<file path="src/rtl/pit_if.sv">
// pit_if: host-side bus of one interval timer channel; carries latch only when PIT_LATCH_EN is defined
interface pit_if #(parameter int WIDTH = 16);
  logic cs, load, gate, out;
  logic [1:0] mode;
  logic [WIDTH-1:0] count_in, count_out;
`ifdef PIT_LATCH_EN
  logic latch;
  modport master(output cs, load, mode, count_in, gate, latch, input out, count_out);
  modport slave(input cs, load, mode, count_in, gate, latch, output out, count_out);
`else
  modport master(output cs, load, mode, count_in, gate, input out, count_out);
  modport slave(input cs, load, mode, count_in, gate, output out, count_out);
`endif
endinterface

</file>
<file path="src/rtl/pit_counter.sv">
// pit_counter: one 8254-style down-counter channel, modes 0-3; PIT_LATCH_EN adds a count_out freeze latch
module pit_counter #(parameter int WIDTH = 16) (
  input logic clk,
  input logic rst,
  pit_if.slave bus
);
  localparam logic [WIDTH-1:0] one = WIDTH'(1);
  localparam logic [WIDTH-1:0] two = WIDTH'(2);
  logic [WIDTH-1:0] ce, init_r, half_hi, half_lo;
  logic [WIDTH:0] n_ext;
  logic [1:0] mode_r;
  logic armed, pend, gate_q, out_r, accept, rise;
  assign accept = bus.cs & bus.load;
  assign rise = bus.gate & ~gate_q;
  // a zero count stands for 2^WIDTH, so square-wave halves are taken one bit wider
  assign n_ext = init_r == '0 ? {1'b1, {WIDTH{1'b0}}} : {1'b0, init_r};
  assign half_lo = n_ext[WIDTH:1];
  assign half_hi = half_lo + {{(WIDTH-1){1'b0}}, n_ext[0]};
  assign bus.out = out_r;
  always_ff @(posedge clk) begin
    if (rst) begin
      ce <= '0;
      init_r <= '0;
      mode_r <= '0;
      armed <= 1'b0;
      pend <= 1'b0;
      gate_q <= 1'b1;
      out_r <= 1'b1;
    end else begin
      gate_q <= bus.gate;
      if (accept) begin
        init_r <= bus.count_in;
        mode_r <= bus.mode;
        armed <= 1'b1;
        pend <= 1'b1;
        out_r <= bus.mode != 2'd0;
      end else if (armed) begin
        if (mode_r[1] && init_r == one) begin
          ce <= one;
          out_r <= 1'b1;
          pend <= 1'b0;
        end else begin
          case (mode_r)
            2'd0: if (bus.gate) begin
              ce <= pend ? init_r : ce - one;
              pend <= 1'b0;
              if (!pend && ce == one) out_r <= 1'b1;
            end
            2'd1: if (rise) begin
              ce <= init_r;
              out_r <= 1'b0;
              pend <= 1'b0;
            end else if (!pend && !out_r) begin
              ce <= ce - one;
              if (ce == one) out_r <= 1'b1;
            end
            2'd2: if (pend || rise) begin
              ce <= init_r;
              pend <= 1'b0;
              out_r <= 1'b1;
            end else if (!bus.gate) out_r <= 1'b1;
            else if (ce == one) begin
              ce <= init_r;
              out_r <= 1'b1;
            end else begin
              ce <= ce - one;
              out_r <= ce != two;
            end
            default: if (pend || rise) begin
              ce <= half_hi;
              pend <= 1'b0;
              out_r <= 1'b1;
            end else if (!bus.gate) out_r <= 1'b1;
            else if (ce == one) begin
              ce <= out_r ? half_lo : half_hi;
              out_r <= ~out_r;
            end else ce <= ce - one;
          endcase
        end
      end
    end
  end
`ifdef PIT_LATCH_EN
  logic latched;
  logic [WIDTH-1:0] snap;
  always_ff @(posedge clk) begin
    if (rst || accept) begin
      latched <= 1'b0;
      snap <= '0;
    end else if (bus.latch) begin
      latched <= 1'b1;
      snap <= ce;
    end
  end
  assign bus.count_out = latched ? snap : ce;
`else
  assign bus.count_out = ce;
`endif
endmodule

</file>
<file path="src/flat_wrapper.sv">
// flat-port wrapper written by rule: the top's interface ports become plain ports
module pit_counter_flat 
#(parameter int WIDTH = 16)
  (clk, rst, bus_cs, bus_load, bus_mode, bus_count_in, bus_gate, bus_out, bus_count_out);
  pit_if #(.WIDTH(WIDTH)) bus_i ();
  input logic clk;
  input logic rst;
  input wire logic [$bits(bus_i.cs)-1:0] bus_cs;
  input wire logic [$bits(bus_i.load)-1:0] bus_load;
  input wire logic [$bits(bus_i.mode)-1:0] bus_mode;
  input wire logic [$bits(bus_i.count_in)-1:0] bus_count_in;
  input wire logic [$bits(bus_i.gate)-1:0] bus_gate;
  output wire logic [$bits(bus_i.out)-1:0] bus_out;
  output wire logic [$bits(bus_i.count_out)-1:0] bus_count_out;
  assign bus_i.cs = bus_cs;
  assign bus_i.load = bus_load;
  assign bus_i.mode = bus_mode;
  assign bus_i.count_in = bus_count_in;
  assign bus_i.gate = bus_gate;
  assign bus_out = bus_i.out;
  assign bus_count_out = bus_i.count_out;
  pit_counter #(.WIDTH(WIDTH)) u_core (.clk(clk), .rst(rst), .bus(bus_i));
endmodule
</file>
<file path="config.mk">
export PLATFORM = asap7
export DESIGN_NAME = pit_counter_flat
export DESIGN_NICKNAME = d
export VERILOG_FILES = /design/src/rtl/pit_if.sv /design/src/rtl/pit_counter.sv /design/src/flat_wrapper.sv
export SDC_FILE = /design/constraint.sdc
export NUM_CORES = 1
export LEC_CHECK = 0
export BUFFER_PORTS_ARGS = -buffer_cell BUFx2_ASAP7_75t_R
export CORE_ASPECT_RATIO = 1.1
export CORE_MARGIN = 1
export CORE_UTILIZATION = 55
export CORNER = TC
export CTS_CLUSTER_DIAMETER = 10
export DETAILED_ROUTE_END_ITERATION = 8
export PLACE_DENSITY = 0.89
export SETUP_SLACK_MARGIN = 30.0
export SYNTH_ARGS = -nofsm -noshare
export SYNTH_HDL_FRONTEND = slang
export SYNTH_SLANG_ARGS = --single-unit
</file>
<file path="constraint.sdc">
# times in ps, capacitances in fF
create_clock -name clk -period 522 [get_ports clk]
set_input_delay 78.3 -clock clk [delete_from_list [all_inputs] [get_ports clk]]
set_output_delay 78.3 -clock clk [all_outputs]
set_load 0.5 [all_outputs]
</file>
Word level (Yosys, flattened, before mapping)
Cells that the tools add are included.
- register bits after elaboration: 38
- bits in latches: 0
- RAM bits: 0
- memory bits (read-only): 0
- input port bits: 23
- word-level logic and storage cells: 79
- memories: 0
- add/subtract/negate cells: 2
- multipliers: 0
- div/mod/pow operators: 0
- magnitude comparators: 0
- equal/unequal tests: 14
- shifts and indexed selects: 0
- multiplexer cells: 36
- bitwise operators: 5
- reduce and logical (&&, ||, !) cells: 15
- operators with widths (kind ; count):
    $mux 16 ; 12
    $pmux 16 s3 ; 1
    $eq 16x1->1 const B ; 2
    $mux 1 ; 20
    $mux 17 ; 1
    $add 16x1->16 ; 1
    $logic_not 16->1 ; 1
    $ne 16x2->1 const B ; 1
    $sub 16x1->16 const B ; 1
    $ne 4x1->1 const B ; 3
    $reduce_and 6->1 ; 2
    $ne 5x1->1 const B ; 2
    $ne 4x2->1 const B ; 2
    $ne 8x1->1 const B ; 1
    $reduce_bool 5->1 ; 1
    $reduce_and 4->1 ; 1
    $reduce_bool 2->1 ; 2
    $reduce_bool 4->1 ; 1
    $logic_and 1x1->1 ; 3
    $ne 3x2->1 const B ; 1
    $not 1->1 ; 3
    $pmux 1 s3 ; 1
    $and 1x1->1 ; 2
    $eq 2x1->1 const B ; 1
    5 further kinds ; 6

Longest topological paths before layout
Gate-level depths: netlist of run 1.
- depth after elaboration: 9
- gate-level depth with buffers: 9

Least setup slack after synthesis of run 1
Ideal clock, no wire load.
- path type: flip-flop to flip-flop
- start point: reg u_core.ce[5], in the netlist u_core.bus.count_out[5]
- end point: reg u_core.ce[9], in the netlist u_core.bus.count_out[9]
- setup time: 21.1 ps
- arrival: 310.5 ps
- required time: 500.9 ps
- slack: 190.4 ps
- cell stages (with the launch flop): 9
- clock period less this slack: 331.6 ps
- cells stage by stage: DFFHQNx1 AND4x1 AND4x2 AO21x2 AND2x2 BUFx3 AOI22x1 AO222x2 OAI22x1
- word-level cells in the longest chain between the ends: 6
- elaborated cells between the ends (all ways): 14
- classes of those cells: add/sub: 1; eq/ne: 1; mux: 12
- RTL lines (element ; line ; text):
    start: declaration ; pit_counter.sv:9 ; logic [WIDTH-1:0] ce, init_r, half_hi, half_lo;
    start signal: assignment ; pit_counter.sv:39 ; ce <= one;
    start signal: assignment ; pit_counter.sv:45 ; ce <= pend ? init_r : ce - one;
    start signal: assignment ; pit_counter.sv:50 ; ce <= init_r;
    $sub 16x1->16 / $eq 16x1->1 (equally long branches) ; n/a ;
    $mux 16, on equally long branches ; pit_counter.sv:74, pit_counter.sv:62 ;
    $mux 16, on equally long branches ; pit_counter.sv:73, pit_counter.sv:61 ;
    $mux 16, on equally long branches ; pit_counter.sv:69, pit_counter.sv:57 ;
    $pmux 16 s3 (*) ; pit_counter.sv:43 ; case (mode_r)
    $mux 16 (*) ; pit_counter.sv:38 ; if (mode_r[1] && init_r == one) begin
Mark *: on every way between the ends. The rest lies on a longest branch, timed or not. The select of a mux whose other input is x is not followed.
A chain may end at the register's enable or synchronous reset.

Worst setup path in the final report of run 1
- start point: reg u_core.init_r[1]
- end point: reg u_core.ce[13], in the netlist u_core.bus.count_out[13]
- word-level cells in the longest chain between the ends: 9
- elaborated cells between the ends (all ways): 16
- classes of those cells: add/sub: 1; eq/ne: 4; mux: 7; reduce/logical: 4
- RTL lines (element ; line ; text):
    start: declaration ; pit_counter.sv:9 ;
    start signal: assignment ; pit_counter.sv:32 ; init_r <= bus.count_in;
    $logic_not 16->1 ; pit_counter.sv:16 ; assign n_ext = init_r == '0 ? {1'b1, {WIDTH{1'b0}}} : {1'b0, init_r};
    $mux 17 ; pit_counter.sv:16 ;
    $add 16x1->16 ; pit_counter.sv:18 ; assign half_hi = half_lo + {{(WIDTH-1){1'b0}}, n_ext[0]};
    $mux 16 ; pit_counter.sv:75 ; ce <= out_r ? half_lo : half_hi;
    $mux 16 ; pit_counter.sv:74 ; else if (ce == one) begin
    $mux 16 ; pit_counter.sv:73 ; end else if (!bus.gate) out_r <= 1'b1;
    $mux 16 ; pit_counter.sv:69 ; default: if (pend || rise) begin
    $pmux 16 s3 ; pit_counter.sv:43 ;
    $mux 16 ; pit_counter.sv:38 ;
    end signal: assignment ; pit_counter.sv:39 ;
    end signal: assignment ; pit_counter.sv:45 ;
    end signal: assignment ; pit_counter.sv:70 ; ce <= half_hi;
Parallel ways exist; a longest one is shown, timed or not. The select of a mux whose other input is x is not followed.

==> impl_metrics.env, run 1 <==
export IMPL_crit_chain="OR4x1, OR2x2, OR5x1, NOR2x1, XNOR2x2, OA21x2, AOI221x1"
export IMPL_synth_compound_area_share_pct=31.1
export IMPL_cts_max_level=2
export IMPL_vias=3829
export IMPL_syn_cell_area_sq_um=46.4
export IMPL_dp_hpwl_um=818
export IMPL_m4_length_um=136
export IMPL_ios=40
export IMPL_power_density_nw_per_um2=5120
export IMPL_critPathKind="flip-flop to flip-flop"
export IMPL_crit_path_start_kind="flip-flop"
export IMPL_initialDrtViolationCount=142
export IMPL_relSlewSlack_pct=49.2
export IMPL_final_setup_tns_ps=0
export IMPL_clock_skew_ps=4.67
export IMPL_cts_sinks=38
export IMPL_drt_m2_wl_um=330
export IMPL_slowest_stage="OR4x1"
export IMPL_period_share_pct=71.4
export IMPL_gr_total_overflow=0
export IMPL_viasPerCell=7.96
export IMPL_root_buffer="BUFx2"
export IMPL_dp_cells=475
export IMPL_grt_pass1_vias=3367
export IMPL_yosys_area_share_simple_pct=27.5
export IMPL_synth_comb_area_leader="compound AO/OA/AOI/OAI gates"
export IMPL_portBuffers=39
export IMPL_max_cap_viol_count=0
export IMPL_layout_drive_gt1_share_pct=41.8
export IMPL_antenna_cells=0
export IMPL_synth_warnings=1
export IMPL_critPathBufInv=0
export IMPL_die_area_sq_um=125
export IMPL_rows=35
export IMPL_tritoncts="done"
export IMPL_postCtsSetupBuffers=0
export IMPL_crit_family="simple AND/OR/NAND/NOR gates"
export IMPL_antenna_left=0
export IMPL_crit_cells=7
export IMPL_synthFlopType="DFFHQNx1"
export IMPL_grt_max_degree=28
export IMPL_synth_cells=390
export IMPL_hold_buffers=0
export IMPL_critPathMaxFanout=13
export IMPL_fmaxAchievable_ghz=2.68
export IMPL_ys_ff_latch=38
export IMPL_outcome="finished, final reports clean"
export IMPL_cts_clk_slew_worst_paths_ps=33
export IMPL_drt_total_wl_um=1030
export IMPL_dr_wl_m3_um=522
export IMPL_worstHoldPathType="input pin to flip-flop"
export IMPL_ctsResizeCount=0
export IMPL_synth_adder_area_share_pct=0
export IMPL_grtUsageTotal_pct=9.89
export IMPL_synth_distinct_cells=37
export IMPL_max_stage_delay_ps=82
export IMPL_setup_viol=0
export IMPL_die_height_um=11.6
export IMPL_syn_avg_cell_area_sq_um=0.119
export IMPL_worst_slew_pin_slew_ps=163
export IMPL_drc_errors=0
export IMPL_place_congestion=0.566
export IMPL_cts_made_buffers=5
export IMPL_die_w_um=10.8
export IMPL_final_hold_viol_count=0
export IMPL_start_util_pct=56.5
export IMPL_clk_path_buf_depth=2
export IMPL_dr_pass1_iters=4
export IMPL_synth_seq_area_share_pct=23.9
export IMPL_core_area_sq_um=82.2
export IMPL_rsz0062_at_grt="false"
export IMPL_cp_required_ps=561
export IMPL_final_cell_mix="BUFx2, DFFHQNx1, INVx1"
export IMPL_cp_end_kind="flip-flop"
export IMPL_syn2layout_area_growth_pct=7.60
export IMPL_hold_path_depth=2
export IMPL_syn_nets=413
export IMPL_synth_xor_area_share_pct=9.74
export IMPL_peakVddDrop_uv=1230
export IMPL_layout_commonest_cell="BUFx2"
export IMPL_p_leak_uw=0.0436
export IMPL_clock_latency_ps=55
export IMPL_fin_nets=435
export IMPL_worstPathArrival_ps=412
export IMPL_grt_pass1_wl_um=1590
export IMPL_instances_no_fill=481
export IMPL_layout_min_cycle_time_ps=372
export IMPL_drv_slew=0
export IMPL_async_flop_share_pct=0
export IMPL_wl_per_cell_um=2.15
export IMPL_r2r_worst_path_cells=7
[cell families (layout without fill, tap and decap cells)]
kind of cell / Yosys count / after routing
AOI/OAI and AO/OA: 123 / 123
xor gates and xnor gates: 28 / 28
buffers and inverters: 63 / 84
DFF: 38 / 38
and+or+nand+nor: 138 / 138
[cell type report]
cell class	instances	area, sq um
Fill cell	439	32.2
Multi-Input combinational cell	289	31.7
Sequential cell	38	11.1
Timing Repair Buffer	40	2.93
Tap cell	70	2.04
Inverter	38	1.68
Clock buffer	6	0.481
[report_power, final]
group / leakage (uW) / switching (uW) / total, uW / internal, uW
combinational: 0.0346 / 49.6 / 113 / 63.2
sequential: 0.00847 / 9.34 / 102 / 92.5
clock: 0.000477 / 27.5 / 40.8 / 13.3
total: 0.0436 / 86.5 / 255 / 169
[per-layer routing]
metal / vias to the layer above / track usage, % / share of wire [%]
M1: 1456 / - / -
M2: 1999 / 22.2 / 32
M3: 326 / 20.7 / 51
M4: 48 / 1.89 / 13
M5: 0 / 3.07 / 4.1
M6: 0 / 0 / 0
M7: - / 0 / 0
[stage by stage]
step / power, uW / util (%) / cell area (sq um) / worst slack (ps) / hold WS (ps)
global placement: 215 / 60.2 / 49.5 / 163 / 56.2
global route: 261 / 60.8 / 49.9 / 142 / 50.8
finish: 255 / 60.8 / 49.9 / 150 / 50.4
detailed placement: 217 / 60.2 / 49.5 / 157 / 56.8
CTS: 254 / 60.8 / 49.9 / 154 / 51.3
floorplan: 204 / - / 46.4 / 190 / 54.1
[cells in the mapped netlist, types with 13 or more instances]
cell,n,share of area [%]
AND2x2,20,3.8
AND3x1,13,2.5
AO21x1,26,4.9
AO32x1,14,3.5
BUFx2,18,2.8
DFFHQNx1,38,24
INVx1,37,3.5
NAND2x1,24,4.5
NOR2x1,15,2.8
OA211x2,29,7.3
OA21x2,16,3.5
OR2x2,24,4.5
OR3x1,16,3.0
XNOR2x2,24,8.3
[state kept, by name (all words and copies together), names as in the netlist]
register and flops:
u_core.pend 1, u_core.armed 1, u_core.gate_q 1, u_core.bus.out 1
u_core.init_r 16, u_core.mode_r 2, u_core.bus.count_out 16
[final timing paths]
| kind | slack, ps | endpoint | start |
|---|---|---|---|
| hold reg to reg | 57 | u_core.armed | u_core.armed |
| hold / removal | 50 | u_core.gate_q | bus_gate |
| setup reg to reg | 150 | u_core.bus.count_out[13] | u_core.init_r[1] |
| setup / recovery | 150 | u_core.bus.count_out[13] | u_core.init_r[1] |
Note: power is estimated with default switching activity, not from simulation.
==> run 2, diff against run 1 <==
--- a/config.mk
+++ b/config.mk
@@ -8,11 +8,11 @@
 export BUFFER_PORTS_ARGS = -buffer_cell BUFx2_ASAP7_75t_R
 export CORE_ASPECT_RATIO = 1.1
 export CORE_MARGIN = 1
-export CORE_UTILIZATION = 55
+export CORE_UTILIZATION = 54
 export CORNER = TC
 export CTS_CLUSTER_DIAMETER = 10
 export DETAILED_ROUTE_END_ITERATION = 8
-export PLACE_DENSITY = 0.89
+export PLACE_DENSITY = 0.91
 export SETUP_SLACK_MARGIN = 30.0
 export SYNTH_ARGS = -nofsm -noshare
 export SYNTH_HDL_FRONTEND = slang
==> constraint.sdc (replaced) <==
# times in ps, capacitances in fF
create_clock -name clk -period 320 [get_ports clk]
set_input_delay 48 -clock clk [delete_from_list [all_inputs] [get_ports clk]]
set_output_delay 48 -clock clk [all_outputs]
set_load 0.5 [all_outputs]
==> impl_metrics.env, run 2 (same netlist as run 1, synthesis figures left out) <==
export IMPL_portBuffers=39
export IMPL_clk_path_buf_depth=2
export IMPL_power_share_switching_pct=31.5
export IMPL_final_setup_tns_ps=-0.583
export IMPL_place_congestion=0.564
export IMPL_fmaxAchievable_ghz=3.12
export IMPL_final_cell_mix="BUFx3, BUFx2, DFFHQNx1"
export IMPL_final_hold_viol_count=0
export IMPL_p_int_uw=350
export IMPL_layout_commonest_cell="BUFx3"
export IMPL_grt_pass1_wl_um=1870
export IMPL_relSlewSlack_pct=72.2
export IMPL_cts_max_level=2
export IMPL_p_leak_uw=0.0612
export IMPL_rows=35
export IMPL_cts_sinks=38
export IMPL_setup_viol=1
export IMPL_core_area_sq_um=83.2
export IMPL_period_share_pct=100
export IMPL_power_density_nw_per_um2=8610
export IMPL_dr_pass1_iters=4
export IMPL_grtUsageTotal_pct=11.3
export IMPL_drc_errors=0
export IMPL_hold_buffers=0
export IMPL_die_w_um=10.8
export IMPL_slowest_stage="DFFHQNx1"
export IMPL_rrSetupSlack_ps=-0.6
export IMPL_rsz0062_at_grt="true"
export IMPL_max_cap_viol_count=0
export IMPL_r2r_start="u_core.init_r[2]"
export IMPL_netSwitchingPower_uw=161
export IMPL_layout_drive_gt1_share_pct=53.6
export IMPL_drt_total_wl_um=1220
export IMPL_r2r_end="u_core.bus.count_out[13]"
export IMPL_whs_endpoint="u_core.gate_q"
export IMPL_root_buffer="BUFx2"
export IMPL_seq_power_share_pct=30.8
export IMPL_worstHoldPathType="input pin to flip-flop"
export IMPL_cts_made_buffers=5
export IMPL_die_height_um=11.7
export IMPL_syn2layout_area_growth_pct=27.8
export IMPL_grt_max_degree=27
export IMPL_hold_start="bus_gate"
export IMPL_hold_path_depth=2
export IMPL_initialDrtViolationCount=99
export IMPL_clock_latency_ps=56
export IMPL_die_area_sq_um=127
export IMPL_critPathMaxFanout=6
export IMPL_cp_required_ps=360
export IMPL_setup_slack_ps=-0.583
export IMPL_critPathKind="flip-flop to flip-flop"
export IMPL_power_share_clock_pct=22.4
export IMPL_pwr_share_comb_pct=46.8
export IMPL_layout_min_cycle_time_ps=321
export IMPL_fin_nets=518
export IMPL_outcome="complete, but fails checks"
export IMPL_drv_slew=0
export IMPL_worstPathArrival_ps=361
export IMPL_antenna_left=0
export IMPL_r2r_worst_path_cells=8
export IMPL_dp_hpwl_um=849
export IMPL_viasPerCell=7.63
export IMPL_clock_skew_ps=5.55
export IMPL_start_util_pct=55.8
export IMPL_vias=4320
export IMPL_wl_per_cell_um=2.16
export IMPL_tritoncts="done"
export IMPL_crit_path_start_kind="flip-flop"
export IMPL_peakVddDrop_uv=3160
export IMPL_cts_clk_slew_worst_paths_ps=38
export IMPL_cp_end_kind="flip-flop"
export IMPL_antenna_cells=0
export IMPL_ios=40
export IMPL_dp_cells=527
export IMPL_instances_no_fill=566
export IMPL_gr_total_overflow=0
export IMPL_violations="setup timing"
export IMPL_worst_slew_pin_slew_ps=89.0
export IMPL_crit_chain="OR4x1, BUFx6f, OR2x2, OR5x1, NOR2x1, XNOR2x2, OA21x2, AOI221x1"
export IMPL_max_stage_delay_ps=61
export IMPL_grt_pass1_vias=3905
## run 2: changes by cell type in the layout (fill, tap and decap cells not counted), sizes merged
cell / delta
AND2: +1
BUF: +84
## run 2: final cells by class
cell class	count	area [sq um]
timing repair buffer	122	10.7
sequential	38	11.1
tap	70	2.04
fill	411	23.9
multi-input combinational	290	32.6
inverter	38	1.68
clock buffer	8	1.12
## run 2: worst max-delay path: cells and delay by family (launching register included)
kind,cells,cell delay (ps)
AND/OR/NAND/NOR,4,142
flip-flops,1,61
AO/OA/AOI/OAI,2,39
buffers and inverters,1,23
XOR/XNOR,1,38
## run 2: power by group through the flow
stage                     Sequential [uW]  Combinational (uW)  Clock (uW)
after CTS                             157                 229         114
after detailed placement              164                 209           0
after floorplan                       164                 171           0
after global placement                164                 207           0
final                                 157                 239         115
after global routing                  158                 245         119
## run 2: metrics by stage
step                cell area, sq um  hold slack, ps  utilization, %  setup WS (ps)  power [uW]
global placement                54.4            55.9            65.4           9.93         371
floorplan                       46.9            54.1               -          -2.21         336
global route                    59.3            13.8            71.3          -5.46         522
CTS                             58.3            15.5            70.1           13.6         500
detailed placement              54.4            56.0            65.4           3.82         373
finish                          59.3            15.2            71.3         -0.583         511
## run 2: repair_timing
action | CTS | global route
endpoints found under the hold margin | 0 | 0
endpoints found under the setup margin | 17 | 17
gates resized for setup | 17 | 2
cloned | 0 | 1
pin swaps | 39 | 23
setup buffers | 22 | 8
## run 2: metal layers
layer / vias to the layer above / wire (um) / global-route usage, %
M1: 1623 / - / -
M4: 57 / 140 / 2.89
M5: 0 / 40 / 3.29
M6: 0 / 0 / 0
M3: 387 / 645 / 25.4
M2: 2253 / 398 / 23.0
M7: - / 0 / 0
## run 2: worst max path at each step
stage                             from                  endpoint  slack, ps
2_1_floorplan  u_core.bus.count_out[5]   u_core.bus.count_out[9]         -2
3_3_place_gp          u_core.init_r[3]  u_core.bus.count_out[13]         10
3_5_place_dp          u_core.init_r[3]   u_core.bus.count_out[9]          4
4_1_cts        u_core.bus.count_out[6]  u_core.bus.count_out[15]         14
5_1_grt               u_core.init_r[2]  u_core.bus.count_out[13]         -5
6_report              u_core.init_r[2]  u_core.bus.count_out[13]       -0.6
==> run 3, diff against run 2 <==
--- a/config.mk
+++ b/config.mk
@@ -6,13 +6,14 @@
 export NUM_CORES = 1
 export LEC_CHECK = 0
 export BUFFER_PORTS_ARGS = -buffer_cell BUFx2_ASAP7_75t_R
+export CELL_PAD_IN_SITES_DETAIL_PLACEMENT = 2
+export CELL_PAD_IN_SITES_GLOBAL_PLACEMENT = 2
 export CORE_ASPECT_RATIO = 1.1
-export CORE_MARGIN = 1
-export CORE_UTILIZATION = 54
+export CORE_UTILIZATION = 34
 export CORNER = TC
 export CTS_CLUSTER_DIAMETER = 10
 export DETAILED_ROUTE_END_ITERATION = 8
-export PLACE_DENSITY = 0.91
+export PLACE_DENSITY = 0.9
 export SETUP_SLACK_MARGIN = 30.0
 export SYNTH_ARGS = -nofsm -noshare
 export SYNTH_HDL_FRONTEND = slang
==> impl_metrics.env, run 3 (same netlist as run 1, synthesis figures left out) <==
export IMPL_outcome="finished, final reports clean"
export IMPL_max_stage_delay_ps=65
export IMPL_wl_per_cell_um=2.64
export IMPL_worstPathArrival_ps=369
export IMPL_layout_min_cycle_time_ps=317
export IMPL_die_w_um=13.1
export IMPL_rows=45
export IMPL_rsz0062_at_grt="true"
export IMPL_vias=4356
export IMPL_r2r_worst_path_cells=8
export IMPL_portBuffers=39
export IMPL_drt_m2_wl_um=572
export IMPL_drt_total_wl_um=1540
export IMPL_cts_clk_slew_worst_paths_ps=23
export IMPL_gr_total_overflow=0
export IMPL_clock_latency_ps=56
export IMPL_relSlewSlack_pct=68.4
export IMPL_p_leak_uw=0.0597
export IMPL_syn2layout_area_growth_pct=27.2
export IMPL_fin_nets=516
export IMPL_dp_cells=549
export IMPL_grt_pass1_vias=4254
export IMPL_cts_sinks=38
export IMPL_hold_start="bus_count_in[6]"
export IMPL_cts_max_level=2
export IMPL_cp_required_ps=372
export IMPL_setup_viol=0
export IMPL_r2r_start="u_core.init_r[3]"
export IMPL_post_place_ws_ps=-5.76
export IMPL_worst_slew_pin_slew_ps=101
export IMPL_power_density_nw_per_um2=8460
export IMPL_drv_slew=0
export IMPL_drc_errors=0
export IMPL_clk_path_buf_depth=2
export IMPL_fmaxAchievable_ghz=3.16
export IMPL_grt_max_degree=27
export IMPL_whs_endpoint="u_core.init_r[6]"
export IMPL_cts_made_buffers=5
export IMPL_die_area_sq_um=187
export IMPL_final_hold_viol_count=0
export IMPL_regArea_sq_um=11.1
export IMPL_critPathBufInv=1
export IMPL_worst_hold_slack_ps=21.1
export IMPL_core_area_sq_um=135
export IMPL_dp_hpwl_um=1120
export IMPL_multi_input_area_sq_um=32.4
export IMPL_nFillCells=891
export IMPL_tritoncts="done"
export IMPL_stdcell_area_sq_um=59.0
export IMPL_worstHoldPathType="input pin to flip-flop"
export IMPL_slowest_stage="DFFHQNx1"
export IMPL_ios=40
export IMPL_grt_pass1_wl_um=2350
export IMPL_cp_end_kind="flip-flop"
export IMPL_peakVddDrop_uv=2430
export IMPL_place_area_sq_um=55.1
export IMPL_setup_slack_ps=3.15
export IMPL_clock_skew_ps=3.00
export IMPL_m4_length_um=99
export IMPL_critPathMaxFanout=5
export IMPL_critPathKind="flip-flop to flip-flop"
export IMPL_period_share_pct=99.0
export IMPL_hold_buffers=0
export IMPL_crit_chain="OR4x2, BUFx3, NOR2x2, AND3x1, XNOR2x2, AO21x1, OA211x2, AO32x1"
export IMPL_crit_family="simple AND/OR/NAND/NOR gates"
export IMPL_initialDrtViolationCount=102
export IMPL_power_uw=500
export IMPL_die_height_um=14.3
export IMPL_r2r_end="u_core.bus.count_out[12]"
export IMPL_root_buffer="BUFx4"
export IMPL_max_cap_viol_count=0
export IMPL_final_cell_mix="BUFx3, BUFx2, DFFHQNx1"
export IMPL_instances_no_fill=583
export IMPL_layout_drive_gt1_share_pct=53.1
export IMPL_grtUsageTotal_pct=9.76
export IMPL_viasPerCell=7.47
export IMPL_rrSetupSlack_ps=3
export IMPL_dr_pass1_iters=5
export IMPL_crit_path_start_kind="flip-flop"
export IMPL_antenna_cells=0
export IMPL_layout_commonest_cell="BUFx3"
export IMPL_hold_path_depth=2
export IMPL_start_util_pct=34.5
export IMPL_place_congestion=0.582
export IMPL_dr_wl_m3_um=843
export IMPL_antenna_left=0
[run 3: routing by layer]
layer	vias up	part of all wire, %	GRT usage [%]
M5	0	1.4	1.28
M7	-	0	0
M6	0	0	0
M1	1623	-	-
M2	2480	37	20.5
M4	27	6.4	1.87
M3	226	55	22.7
[run 3: stage by stage]
| step | util, % | TNS, ps |
|---|---|---|
| after global routing | 43.9 | -10.9 |
| after floorplan | - | -2.21 |
| final | 43.9 | 0 |
| after global placement | 41.0 | 0 |
| after CTS | 43.5 | 0 |
| after detailed placement | 41.0 | -22.1 |
[run 3: cell type report]
class	instances	area share (%)
Sequential cell	38	18.8
Clock buffer	7	1.56
Timing Repair Buffer	120	17.5
Tap cell	90	4.44
Multi-Input combinational cell	290	54.9
Inverter	38	2.84
[run 3: worst max path at each step]
stage / startpoint / end / slack [ps] / cells past startpoint
after floorplan: u_core.bus.count_out[5] / u_core.bus.count_out[9] / -2 / 8
after global placement: u_core.init_r[3] / u_core.bus.count_out[12] / 2 / 8
after detailed placement: u_core.init_r[3] / u_core.bus.count_out[12] / -6 / 8
after CTS: u_core.bus.count_out[3] / u_core.bus.count_out[15] / 1 / 7
after global routing: u_core.bus.count_out[2] / u_core.bus.count_out[10] / -3 / 8
final: u_core.init_r[3] / u_core.bus.count_out[12] / 3 / 8
[run 3: where the power goes]
group	switching, uW	internal [uW]
combinational	108	132
sequential	7.10	151
clock	46.6	54.4
[run 3: timing repair]
action,4_1_cts,5_1_grt
gates cloned,1,0
resized for setup,10,2
pin swaps,26,23
endpoints found under the setup margin,17,17
setup buffers,21,5
